--- src/rtl/demux3_stream_if.sv ---
// Stream bundle for the 1-to-3 demultiplexer: one producer side and
// three consumer channels, plus the illegal-select counter.
//   D/S/VALID_IN/READY_IN : producer handshake (word and destination)
//   YA..YC/VA..VC/RA..RC  : consumer channels A, B, C
//   ERR_CNT               : saturating count of accepted words with S=11
interface demux3_stream_if #(
    parameter int WIDTH = 1,
    parameter int ERRW  = 8
);
    logic [WIDTH-1:0] D;
    logic [1:0]       S;
    logic             VALID_IN;
    logic             READY_IN;

    logic [WIDTH-1:0] YA;
    logic [WIDTH-1:0] YB;
    logic [WIDTH-1:0] YC;
    logic             VA;
    logic             VB;
    logic             VC;
    logic             RA;
    logic             RB;
    logic             RC;

    logic [ERRW-1:0]  ERR_CNT;

    // Environment side: producer plus the three consumers.
    modport master (
        output D,
        output S,
        output VALID_IN,
        input  READY_IN,
        input  YA,
        input  YB,
        input  YC,
        input  VA,
        input  VB,
        input  VC,
        output RA,
        output RB,
        output RC,
        input  ERR_CNT
    );

    // Demultiplexer side.
    modport slave (
        input  D,
        input  S,
        input  VALID_IN,
        output READY_IN,
        output YA,
        output YB,
        output YC,
        output VA,
        output VB,
        output VC,
        input  RA,
        input  RB,
        input  RC,
        output ERR_CNT
    );
endinterface

--- src/rtl/demux3_stream.sv ---
// Registered 1-to-3 stream demultiplexer with a single-entry buffer.
// Ports: clk, reset_n (async, active-low), bus (demux3_stream_if.slave).
module demux3_stream #(
    parameter int WIDTH = 1,
    parameter int ERRW  = 8
) (
    input  logic            clk,
    input  logic            reset_n,
    demux3_stream_if.slave  bus
);

    localparam logic [1:0] DEST_A   = 2'b00;
    localparam logic [1:0] DEST_B   = 2'b01;
    localparam logic [1:0] DEST_C   = 2'b10;
    localparam logic [1:0] DEST_BAD = 2'b11;

    typedef enum logic {
        EMPTY = 1'b0,
        HOLD  = 1'b1
    } state_t;

    state_t           state_q;
    state_t           state_d;
    logic [WIDTH-1:0] data_q;
    logic [WIDTH-1:0] data_d;
    logic [1:0]       dest_q;
    logic [1:0]       dest_d;
    logic [ERRW-1:0]  err_q;
    logic [ERRW-1:0]  err_d;

    logic full;
    logic sel_a;
    logic sel_b;
    logic sel_c;
    logic dest_ready;
    logic drain;
    logic ready;
    logic acc;
    logic legal;
    logic illegal;
    logic err_max;

    // Destination decode of the buffered word.
    assign full  = (state_q == HOLD);
    assign sel_a = (dest_q == DEST_A);
    assign sel_b = (dest_q == DEST_B);
    assign sel_c = (dest_q == DEST_C);

    // Only the addressed consumer can release the buffer; the others'
    // ready inputs never reach the handshake.
    always_comb begin
        dest_ready = 1'b0;
        unique case (1'b1)
            sel_a:   dest_ready = bus.RA;
            sel_b:   dest_ready = bus.RB;
            sel_c:   dest_ready = bus.RC;
            default: dest_ready = 1'b0;
        endcase
    end

    // READY_IN depends on the consumer readies and buffer state only,
    // never on VALID_IN, so it can be chained without loops.
    assign drain   = full & dest_ready;
    assign ready   = ~full | drain;
    assign acc     = bus.VALID_IN & ready;
    assign legal   = acc & (bus.S != DEST_BAD);
    assign illegal = acc & (bus.S == DEST_BAD);
    assign err_max = &err_q;

    // Next state, buffer load and error counting.
    always_comb begin
        state_d = state_q;
        data_d  = data_q;
        dest_d  = dest_q;
        err_d   = err_q;

        unique case (state_q)
            EMPTY: begin
                if (legal) begin
                    state_d = HOLD;
                end
            end
            HOLD: begin
                // Drain with a legal accept refills in place.
                if (drain && !legal) begin
                    state_d = EMPTY;
                end
            end
            default: state_d = EMPTY;
        endcase

        if (legal) begin
            data_d = bus.D;
            dest_d = bus.S;
        end

        // Illegal words are swallowed; the counter sticks at all-ones.
        if (illegal && !err_max) begin
            err_d = err_q + ERRW'(1);
        end
    end

    always_ff @(posedge clk or negedge reset_n) begin
        if (!reset_n) begin
            state_q <= EMPTY;
            data_q  <= '0;
            dest_q  <= DEST_A;
            err_q   <= '0;
        end else begin
            state_q <= state_d;
            data_q  <= data_d;
            dest_q  <= dest_d;
            err_q   <= err_d;
        end
    end

    // Non-addressed channels are held at zero.
    assign bus.READY_IN = ready;

    assign bus.VA = full & sel_a;
    assign bus.VB = full & sel_b;
    assign bus.VC = full & sel_c;

    assign bus.YA = sel_a ? data_q : '0;
    assign bus.YB = sel_b ? data_q : '0;
    assign bus.YC = sel_c ? data_q : '0;

    assign bus.ERR_CNT = err_q;

endmodule

--- src/flat_wrapper.sv ---
// flat-port wrapper written by rule: the top's interface ports become plain ports
module demux3_stream_flat 
#(
    parameter int WIDTH = 1,
    parameter int ERRW  = 8
)
  (clk, reset_n, bus_D, bus_S, bus_VALID_IN, bus_READY_IN, bus_YA, bus_YB, bus_YC, bus_VA, bus_VB, bus_VC, bus_RA, bus_RB, bus_RC, bus_ERR_CNT);
  demux3_stream_if #(.WIDTH(WIDTH), .ERRW(ERRW)) bus_i ();
  input  logic clk;
  input  logic reset_n;
  input wire logic [$bits(bus_i.D)-1:0] bus_D;
  input wire logic [$bits(bus_i.S)-1:0] bus_S;
  input wire logic [$bits(bus_i.VALID_IN)-1:0] bus_VALID_IN;
  output wire logic [$bits(bus_i.READY_IN)-1:0] bus_READY_IN;
  output wire logic [$bits(bus_i.YA)-1:0] bus_YA;
  output wire logic [$bits(bus_i.YB)-1:0] bus_YB;
  output wire logic [$bits(bus_i.YC)-1:0] bus_YC;
  output wire logic [$bits(bus_i.VA)-1:0] bus_VA;
  output wire logic [$bits(bus_i.VB)-1:0] bus_VB;
  output wire logic [$bits(bus_i.VC)-1:0] bus_VC;
  input wire logic [$bits(bus_i.RA)-1:0] bus_RA;
  input wire logic [$bits(bus_i.RB)-1:0] bus_RB;
  input wire logic [$bits(bus_i.RC)-1:0] bus_RC;
  output wire logic [$bits(bus_i.ERR_CNT)-1:0] bus_ERR_CNT;
  assign bus_i.D = bus_D;
  assign bus_i.S = bus_S;
  assign bus_i.VALID_IN = bus_VALID_IN;
  assign bus_READY_IN = bus_i.READY_IN;
  assign bus_YA = bus_i.YA;
  assign bus_YB = bus_i.YB;
  assign bus_YC = bus_i.YC;
  assign bus_VA = bus_i.VA;
  assign bus_VB = bus_i.VB;
  assign bus_VC = bus_i.VC;
  assign bus_i.RA = bus_RA;
  assign bus_i.RB = bus_RB;
  assign bus_i.RC = bus_RC;
  assign bus_ERR_CNT = bus_i.ERR_CNT;
  demux3_stream #(.WIDTH(WIDTH), .ERRW(ERRW)) u_core (.clk(clk), .reset_n(reset_n), .bus(bus_i));
endmodule
--- config.mk ---
export PLATFORM = asap7
export DESIGN_NAME = demux3_stream_flat
export DESIGN_NICKNAME = d
export VERILOG_FILES = /design/src/rtl/demux3_stream_if.sv /design/src/rtl/demux3_stream.sv /design/src/flat_wrapper.sv
export SDC_FILE = /design/constraint.sdc
export NUM_CORES = 1
export LEC_CHECK = 0
export BUFFER_PORTS_ARGS = -buffer_cell BUFx3_ASAP7_75t_R
export CAP_MARGIN = 25
export CELL_PAD_IN_SITES_DETAIL_PLACEMENT = 2
export CELL_PAD_IN_SITES_GLOBAL_PLACEMENT = 2
export CORE_UTILIZATION = 35
export CORNER = BC
export CTS_CLUSTER_DIAMETER = 15
export DETAILED_ROUTE_END_ITERATION = 16
export HOLD_SLACK_MARGIN = 15.0
export PLACE_DENSITY = 0.85
export SETUP_SLACK_MARGIN = 40.0
export SLEW_MARGIN = 20
export SYNTH_ARGS = -nofsm -noshare
export SYNTH_HDL_FRONTEND = slang
export SYNTH_SLANG_ARGS = --single-unit
--- constraint.sdc ---
# times in ps, capacitances in fF
create_clock -name clk -period 520 [get_ports clk]
set_input_delay 52 -clock clk [delete_from_list [all_inputs] [get_ports clk]]
set_output_delay 52 -clock clk [all_outputs]
set_load 2 [all_outputs]
==> results of run 1 <==
==> power groups by stage <==
stage          Combinational (mW)  Sequential (mW)  Clock [mW]
3_3_place_gp              0.00487           0.0229           0
3_5_place_dp              0.00486           0.0229           0
2_1_floorplan             0.00178           0.0229           0
6_report                  0.00487           0.0223      0.0186
5_1_grt                   0.00516           0.0223      0.0201
4_1_cts                   0.00487           0.0223      0.0191
==> synth_stat cells <==
cell type,count
OA21x2,5
INVx1,13
OR3x4,2
AND3x1,6
OR3x1,3
NOR2x1,2
AO21x1,3
OR2x2,3
NOR3x1,1
XNOR2x2,4
BUFx6f,3
NAND2x1,2
AOI22x1,1
BUFx2,1
OAI21x1,4
DFFASRHQNx1,12
OR4x1,2
AND2x2,3
XNOR2x1,1
OR5x1,3
TIEHIx1,1
AND2x4,1
OR4x2,1
==> logic make-up after synthesis <==
| family | count (synthesis) | share of synthesized area [%] |
|---|---|---|
| simple gates | 29 | 26.93 |
| flops | 12 | 42.22 |
| other cells | 1 | 0.4060 |
| compound gates | 13 | 12.86 |
| buf+inv | 17 | 10.01 |
| xor+xnor | 5 | 7.578 |
==> cell type report <==
class | instances | area [sq um]
fill | 205 | 15.60
timing repair buffer | 23 | 2.012
tie | 12 | 0.5249
tap | 40 | 1.166
multi-input combinational | 47 | 5.103
inverter | 13 | 0.5686
clock buffer | 3 | 0.2187
sequential | 12 | 4.549
==> registers in the layout, indices dropped and copies added, names as in the netlist <==
name                flops
u_core.bus.ERR_CNT      8
u_core.dest_q           2
u_core.data_q           1
u_core.full             1
==> worst paths after layout <==
path | slack [ps] | end | cells after the start | start
max in group asynchronous | 490 | u_core.dest_q[0] | 1 | reset_n
min in group clk | 33 | u_core.full | 3 | bus_VALID_IN
min | 18 | u_core.bus.ERR_CNT[5] | 1 | reset_n
max reg2reg | 305 | u_core.bus.ERR_CNT[2] | 5 | u_core.dest_q[1]
min reg2reg | 45 | u_core.bus.ERR_CNT[5] | 1 | u_core.bus.ERR_CNT[5]
max | 279 | bus_READY_IN | 5 | u_core.dest_q[1]
==> stage by stage <==
stage | cell area [sq um] | total power, mW
after CTS | 14.14 | 0.04626
final | 14.14 | 0.04579
after global placement | 13.92 | 0.02779
after detailed placement | 13.92 | 0.02778
after global routing | 14.14 | 0.04755
after floorplan | 11.26 | 0.02471
==> layer usage <==
layer	vias to the layer above	share of wire (%)	global-route usage [%]
M7	-	0	0
M6	0	0	0
M5	0	5.3	1.689
M4	18	4.3	2.085
M3	36	47	8.903
M2	419	43	10.42
M1	306	-	-
==> run_results.csv, run 1 <==
group,metric,value,unit
worst_setup_path,cp_top_family,"flip-flops",
worst_setup_path,start_kind,"register",
logic_synthesis,ys_types,23,
pwr,pwr_density_cell,3238,mW/mm^2
pwr,comb_power_share,10.6,%
pwr,p_clk_share,40.7,%
cts,clk_latency,29,ps
hold_path,hp-class,"in -> async",
final_layout,layout_commonest_cell,"BUFx3",
outcome,status,"finished, final reports clean",
sta,finalCriticalPeriod,241.3,ps
global_routing,overflow,0,
place,dp_hpwl,173.9,um
logic_synthesis,ys_warn_count,1,
detailed_routing,drt-total-wl,209,um
die,rows,20,
sta,setup_viol,0,
detailed_routing,routedLengthm2,89,um
detailed_routing,via_count,779,
sta,hold_ws,17.56,ps
detailed_routing,drt-initial-drc-count,3,
logic_synthesis,ys_seq_elements,12,
detailed_routing,routed_via_density,5.193,
final_layout,syn2layout_area_growth,31.25,%
logic_synthesis,synth.area.top_cells,"DFFASRHQNx1, XNOR2x2, INVx1",
worst_setup_path,endpoint_kind,"primary output",
detailed_routing,avgRoutedWirePerCell,1.393,um
worst_setup_path,crit_path_frequent_cell,"AO21x1",
die,initial_core_util,36.23,%
global_routing,grt_pass1_vias,804,
sta,tightestPinTransition,78.42,ps
global_routing,grt_max_degree,15,
worst_setup_path,crit_fanout,8,
worst_setup_path,path_buf_inv,1,
logic_synthesis,yosys.area.top_type,"DFFASRHQNx1",
logic_synthesis,synthCells,77,
worst_setup_path,crit_type,"reg -> out",
die,die_w,7.548,um
sta,fin_ws,278.7,ps
detailed_routing,ant_nets,0,
flow_run,drv_cap,0,
place,place_ws,307.0,ps
final_layout,most-common-layout-cells,"BUFx3, INVx1, DFFASRHQNx1, TIEHIx1, AND3x1",
logic_synthesis,avgSynthCellArea,0.1399,sq um
worst_setup_path,crit_required,468,ps
pwr,peakVddDrop,1.110,mV
sta,rsz0062_at_grt,"no",
cts,cts_tree,"built",
cts,cts_max_path_buffers,2,
sta,fmax,4145,MHz
detailed_routing,m4_length,9,um
global_routing,grt.total_usage,4.699,%
logic_synthesis,synth_seq_area_share,42.22,%
pwr,p_sw,0.01382,mW
pwr,p_sw_share,30.18,%
final_layout,final_util,47.55,%
cts,cts_setup_buffers,0,
pwr,p_leak,8.348,nW
final_layout,fin_cells,150,
sta,timing.slew.headroom,75.49,%
logic_synthesis,synth_top_area_share,42.22,%
sta,maxSlewViolCount,0,
cts,h-tree-depth,1,
sta,finalClockSkew,1.631,ps
sta,fin_setup_tns,0,ps
cts,cts.sinks,12,
logic_synthesis,syn_area,10.78,sq um
final_layout,fin_nets,121,
detailed_routing,dr_wl_m3,98,um
cts,cts_hold_buf,0,
place,gp_congestion,0.4766,
cts,ctsRootBufferMaster,"BUFx2",
die,pin_count,24,
cts,numCtsBuffers,3,
worst_setup_path,cp.arrival,189,ps
place,place_inst,147,
final_layout,drive_above_1_share,40.91,%
cts,clk_pin_slew,15,ps
die,chipHeight,7.548,um
sta,period_share,46.40,%
detailed_routing,drt_first_pass_iters,2,
worst_setup_path,crit_chain,"AND2x2 -> AO21x1 -> AO21x1 -> OR2x2 -> BUFx3",
place,port_buffers,23,
sta,final-hold-violation-count,0,
die,die-area,56.97,sq um
die,coreArea,29.74,sq um
global_routing,grt_pass1_wl,352,um
worst_setup_path,slowest_stage,"DFFASRHQNx1",
pwr,p_seq_share,48.7,%
final_layout,antenna_cells,0,
pwr,p_int,0.03197,mW
detailed_routing,drc,0,
cts,ctsResizeCount,0,
worst_setup_path,critPathMaxStageDelay,63,ps
Note: power is estimated with default switching activity, not from simulation.
==> inputs of run 2 (changes only) <==
--- a/config.mk
+++ b/config.mk
@@ -5,16 +5,17 @@
 export SDC_FILE = /design/constraint.sdc
 export NUM_CORES = 1
 export LEC_CHECK = 0
+export ABC_AREA = 1
 export BUFFER_PORTS_ARGS = -buffer_cell BUFx3_ASAP7_75t_R
 export CAP_MARGIN = 25
 export CELL_PAD_IN_SITES_DETAIL_PLACEMENT = 2
 export CELL_PAD_IN_SITES_GLOBAL_PLACEMENT = 2
-export CORE_UTILIZATION = 35
+export CORE_UTILIZATION = 31
 export CORNER = BC
 export CTS_CLUSTER_DIAMETER = 15
 export DETAILED_ROUTE_END_ITERATION = 16
 export HOLD_SLACK_MARGIN = 15.0
-export PLACE_DENSITY = 0.85
+export PLACE_DENSITY = 0.76
 export SETUP_SLACK_MARGIN = 40.0
 export SLEW_MARGIN = 20
 export SYNTH_ARGS = -nofsm -noshare
==> constraint.sdc (replaced) <==
# times in ps, capacitances in fF
create_clock -name clk -period 220 [get_ports clk]
set_input_delay 22 -clock clk [delete_from_list [all_inputs] [get_ports clk]]
set_output_delay 22 -clock clk [all_outputs]
set_load 2 [all_outputs]
==> run_results.csv, run 2 <==
group,metric,value,unit
hold_path,hp-class,"in -> reg",
logic_synthesis,ys_warn_count,1,
detailed_routing,via_count,951,
logic_synthesis,synth_ff_type,"DFFASRHQNx1",
worst_setup_path,cp_top_family,"buffers and inverters",
pwr,p_sw_share,44.29,%
cts,cts_max_path_buffers,2,
logic_synthesis,ys_seq_elements,12,
sta,hold_ws,17.50,ps
cts,cts_tree,"built",
die,initial_core_util,32.93,%
die,pin_count,24,
final_layout,fin_nets,159,
worst_setup_path,endpoint_kind,"primary output",
detailed_routing,avgRoutedWirePerCell,1.443,um
pwr,p_sw,0.2183,mW
final_layout,drive_above_1_share,46.62,%
global_routing,overflow,0,
cts,numCtsBuffers,3,
final_layout,multiInputGateArea,7.377,sq um
pwr,pwr_density_cell,26350,mW/mm^2
worst_setup_path,critPathMaxStageDelay,44,ps
logic_synthesis,ys_types,23,
worst_setup_path,crit_required,198,ps
detailed_routing,drt-total-wl,280,um
logic_synthesis,syn_area,13.25,sq um
pwr,p_seq_share,25.6,%
final_layout,most-common-layout-cells,"BUFx3, NAND2x1, INVx1, DFFASRHQNx1, TIEHIx1",
sta,final-hold-violation-count,0,
worst_setup_path,path_buf_inv,4,
pwr,peakVddDrop,4.056,mV
outcome,status,"finished, final reports clean",
cts,clk_pin_slew,15,ps
global_routing,grt.total_usage,5.257,%
logic_synthesis,synth_top_area_share,34.32,%
logic_synthesis,yosysMostFrequentCell,"NAND2x1",
detailed_routing,ant_nets,0,
place,placed_area,16.80,sq um
logic_synthesis,synthCells,94,
worst_setup_path,crit_chain,"BUFx6f -> INVx5 -> NAND2x2 -> OAI21x1 -> INVx2 -> NAND2x1 -> BUFx3",
sta,finalClockSkew,2.026,ps
logic_synthesis,async_flop_share,100.0,%
place,place_ws,30.52,ps
global_routing,grt_pass1_wl,452,um
die,die-area,72.90,sq um
worst_setup_path,crit_type,"reg -> out",
final_layout,fin_area,18.71,sq um
sta,rsz0062_at_grt,"yes",
sta,finalCriticalPeriod,180.5,ps
sta,setup_viol,0,
final_layout,antenna_cells,0,
place,gp_congestion,0.4870,
die,coreArea,40.24,sq um
sta,period_share,82.03,%
worst_setup_path,regToRegSetupSlack,49,ps
sta,maxSlewViolCount,0,
worst_setup_path,cp.arrival,158,ps
worst_setup_path,crit_fanout,5,
logic_synthesis,synth.area.top_cells,"DFFASRHQNx1, NAND2x1, NAND3x1",
global_routing,grt_pass1_vias,1006,
worst_setup_path,start_kind,"register",
final_layout,regArea,4.549,sq um
final_layout,syn2layout_area_growth,41.15,%
cts,cts.sinks,12,
sta,timing.slew.headroom,86.34,%
pwr,comb_power_share,65.1,%
worst_setup_path,slowest_stage,"DFFASRHQNx1",
sta,fin_ws,39.54,ps
global_routing,grt_max_degree,13,
place,port_buffers,23,
die,rows,23,
final_layout,layout_commonest_cell,"BUFx3",
logic_synthesis,avgSynthCellArea,0.1410,sq um
detailed_routing,drt_first_pass_iters,2,
place,dp_hpwl,206.9,um
logic_synthesis,synth_seq_area_share,34.32,%
detailed_routing,drc,0,
logic_synthesis,synthTopCellsByCount,"NAND2x1, DFFASRHQNx1, INVx1, OAI21x1",
pwr,p_int,0.2746,mW
logic_synthesis,yosys.area.top_type,"DFFASRHQNx1",
pwr,p_leak,10.19,nW
die,die_w,8.538,um
sta,fmax,5541,MHz
pwr,p_clk_share,9.2,%
detailed_routing,drt-initial-drc-count,18,
cts,h-tree-depth,1,
final_layout,largest_reg_flops,8,
sta,fin_setup_tns,0,ps
final_layout,fillers,276,
cts,ctsRootBufferMaster,"BUFx2",
sta,tightestPinTransition,43.70,ps
flow_run,drv_cap,0,
detailed_routing,routed_via_density,4.902,
cts,clk_latency,30,ps
die,chipHeight,8.538,um
run 2: power groups by stage:
stage                     logic [mW]  registers, mW  clock network [mW]
final                          0.321          0.126              0.0454
after global routing           0.337          0.128              0.0482
after detailed placement       0.252          0.151                   0
after global placement         0.250          0.149                   0
after CTS                      0.319          0.126              0.0469
after floorplan                0.223          0.128                   0
run 2: worst paths after layout:
| kind | start | endpoint | depth (start not counted) |
|---|---|---|---|
| min reg2reg | u_core.bus.ERR_CNT[7] | u_core.bus.ERR_CNT[7] | 2 |
| min | bus_S[1] | u_core.dest_q[1] | 3 |
| max in group asynchronous | reset_n | u_core.bus.ERR_CNT[1] | 4 |
| max reg2reg | u_core.bus.ERR_CNT[1] | u_core.bus.ERR_CNT[0] | 5 |
| max | u_core.dest_q[1] | bus_READY_IN | 7 |
| min in group asynchronous | reset_n | u_core.bus.ERR_CNT[7] | 4 |
run 2: worst reg2reg max path: stages (launching register included):
cell	delay, ps
DFFASRHQNx1	54
NOR2x2	21
NAND3x2	19
NOR3x2	21
NOR3x1	17
XOR2x2	27
run 2: cells by family (layout without fill, tap and decap cells):
kind of cell | Yosys count | count (layout) | share of synthesized area [%]
xor gates and xnor gates | 7 | 7 | 8.471
DFF | 12 | 12 | 34.32
other | 1 | 12 | 0.3300
AOI/OAI and AO/OA | 13 | 13 | 11.55
buffers and inverters | 21 | 64 | 9.681
and+or+nand+nor | 40 | 40 | 35.64
run 2: cell type report:
class / instances / share of cell area [%]
clock buffers: 3 / 1.169
inverters: 19 / 5.378
multi-input cells: 60 / 39.44
flip-flops and latches: 12 / 24.32
well taps: 46 / 7.171
tie cells: 12 / 2.806
repair buffers: 42 / 19.72
run 2: per-stage QoR:
| stage | util (%) | std cells | total power [mW] |
|---|---|---|---|
| floorplan | - | 105 | 0.3505 |
| global placement | 41.74 | 172 | 0.3992 |
| detailed placement | 41.74 | 172 | 0.4025 |
| CTS | 45.18 | 188 | 0.4927 |
| global route | 46.49 | 194 | 0.5129 |
| finish | 46.49 | 194 | 0.4930 |
run 2: timing repair:
| action | CTS | global route |
|---|---|---|
| hold buffers | 7 | 0 |
| setup buffers | 6 | 6 |
| pin swaps | 2 | 2 |
| endpoints found under the hold margin | 15 | 0 |
| resized for setup | 1 | 0 |
| endpoints found under the setup margin | 10 | 7 |
run 2: metal layers:
layer	vias to the layer above	GRT usage (%)	wire [um]
M7	-	0	0
M6	0	0	0
M5	0	3.162	23
M4	22	1.478	16
M3	42	10.43	132
M2	505	10.72	107
M1	382	-	-
==> inputs of run 3 (changes only) <==
==> constraint.sdc (replaced) <==
# times in ps, capacitances in fF
create_clock -name clk -period 150 [get_ports clk]
set_input_delay 15 -clock clk [delete_from_list [all_inputs] [get_ports clk]]
set_output_delay 15 -clock clk [all_outputs]
set_load 2 [all_outputs]
==> run_results.csv, run 3 (synthesis results as in run 2) <==
group,metric,value,unit
sta,finalCriticalPeriod,182.0,ps
place,place_inst,194,
global_routing,grt_pass1_vias,1193,
final_layout,final_util,56.99,%
detailed_routing,drt_first_pass_iters,2,
final_layout,drive_above_1_share,64.29,%
die,die-area,72.90,sq um
place,placed_area,18.91,sq um
final_layout,syn2layout_area_growth,73.05,%
die,rows,23,
cts,cts.sinks,12,
final_layout,fin_area,22.93,sq um
detailed_routing,avgRoutedWirePerCell,1.662,um
place,port_buffers,23,
pwr,p_int,0.6010,mW
detailed_routing,routed_via_density,4.917,
die,die_w,8.538,um
flow_run,drv_cap,0,
pwr,p_sw_share,40.01,%
detailed_routing,drt-initial-drc-count,4,
sta,fmax,5495,MHz
worst_setup_path,crit_type,"reg -> out",
worst_setup_path,endpoint_kind,"primary output",
sta,tightestPinTransition,43.74,ps
detailed_routing,drt-total-wl,379,um
pwr,p_seq_share,18.5,%
pwr,peakVddDrop,7.876,mV
outcome,violations,"setup timing",
final_layout,regArea,4.549,sq um
die,coreArea,40.24,sq um
sta,fin_ws,-31.99,ps
worst_setup_path,start_kind,"register",
sta,setup_viol,19,
cts,clk_pin_slew,18,ps
final_layout,largest_reg_flops,8,
sta,final-hold-violation-count,0,
global_routing,use_m4,2.069,%
worst_setup_path,slowest_stage,"DFFASRHQNx1",
sta,fin_setup_tns,-496.8,ps
worst_setup_path,crit_fanout,4,
hold_path,hp-class,"in -> reg",
detailed_routing,m4_length,21,um
final_layout,most-common-layout-cells,"BUFx3, BUFx2, DFFASRHQNx1, TIEHIx1",
worst_setup_path,cp.arrival,167,ps
final_layout,fin_cells,228,
global_routing,m2_usage,12.08,%
global_routing,use_m3,16.80,%
place,dp_hpwl,250.8,um
pwr,p_sw,0.4009,mW
cts,ctsRootBufferMaster,"BUFx2",
detailed_routing,routedLengthm2,121,um
sta,rsz0062_at_grt,"yes",
detailed_routing,ant_nets,0,
die,chipHeight,8.538,um
worst_setup_path,critPathMaxStageDelay,44,ps
cts,cts_tree,"built",
pwr,p_clk_share,10.1,%
detailed_routing,drc,0,
worst_setup_path,crit_required,135,ps
sta,finalClockSkew,1.981,ps
place,place_ws,-26.06,ps
pwr,pwr_density_cell,43690,mW/mm^2
worst_setup_path,crit_chain,"BUFx6f -> INVx5 -> NAND2x2 -> OAI21x1 -> INVx2 -> BUFx3 -> NAND2x2 -> BUFx3",
detailed_routing,via_count,1121,
cts,cts_max_path_buffers,2,
global_routing,grt_pass1_wl,593,um
sta,timing.slew.headroom,86.33,%
final_layout,antenna_cells,0,
cts,clk_latency,31,ps
cts,numCtsBuffers,3,
pwr,p_leak,14.81,nW
sta,period_share,121.3,%
final_layout,fin_nets,192,
global_routing,overflow,0,
pwr,comb_power_share,71.5,%
final_layout,fillers,274,
global_routing,grt_max_degree,13,
detailed_routing,dr_wl_m3,223,um
final_layout,layout_commonest_cell,"BUFx3",
sta,maxSlewViolCount,0,
die,pin_count,24,
place,gp_congestion,0.4818,
global_routing,grt.total_usage,6.970,%
cts,h-tree-depth,1,
final_layout,multiInputGateArea,7.917,sq um
die,initial_core_util,32.93,%
global_routing,busiest_layer,"M3",
outcome,status,"complete, but fails checks",
## run 3: cell count changes in the layout (fill, tap and decap cells not counted), sizes merged
cell	delta
BUF	+34
## run 3: routing by layer
metal	share of wire (%)	vias up
M6	0	0
M2	32	619
M1	-	448
M3	59	40
M4	5.5	14
M7	0	-
M5	3.2	0
## run 3: critical path: cells and delay by family, from the launching register on
kind / cells / cell delay (ps)
compound gates: 1 / 13
buf+inv: 5 / 62
flops: 1 / 44
simple gates: 2 / 15
## run 3: repair_timing
item	4_1_cts	5_1_grt
hold buffers	9	0
endpoints found under the hold margin	15	0
setup endpoints to repair	27	27
setup buffers	16	5
resized for setup	14	8
pin swaps	9	6
## run 3: final timing paths
kind	start	end	slack [ps]	cells past startpoint
setup / recovery	u_core.dest_q[1]	bus_READY_IN	-32	8
max in group asynchronous	reset_n	u_core.bus.ERR_CNT[2]	120	4
hold / removal	bus_VALID_IN	u_core.dest_q[0]	17	5
setup reg to reg	u_core.dest_q[0]	u_core.bus.ERR_CNT[0]	-31	8
hold reg to reg	u_core.bus.ERR_CNT[7]	u_core.bus.ERR_CNT[7]	51	2
min in group asynchronous	reset_n	u_core.dest_q[1]	18	4
## run 3: area by class of cell
| type | instances | area share [%] |
|---|---|---|
| multi-input cells | 60 | 34.52 |
| repair buffers | 75 | 30.96 |
| flip-flops and latches | 12 | 19.83 |
| well taps | 46 | 5.849 |
| inverters | 19 | 4.832 |
| tie cells | 12 | 2.289 |
| clock buffers | 4 | 1.716 |
## run 3: power groups by stage
stage               logic, mW  registers [mW]  clock network (mW)
floorplan               0.338           0.187                   0
global placement        0.504           0.195                   0
detailed placement      0.509           0.196                   0
CTS                     0.641           0.185               0.102
global route            0.746           0.187               0.106
finish                  0.716           0.185               0.101
## run 3: metrics by stage
| stage | hold WS, ps | total power [mW] |
|---|---|---|
| 4_1_cts | 16.27 | 0.9279 |
| 3_5_place_dp | 19.25 | 0.7057 |
| 6_report | 17.47 | 1.002 |
| 5_1_grt | 18.52 | 1.039 |
| 2_1_floorplan | -1.904 | 0.5257 |
| 3_3_place_gp | 19.31 | 0.6985 |
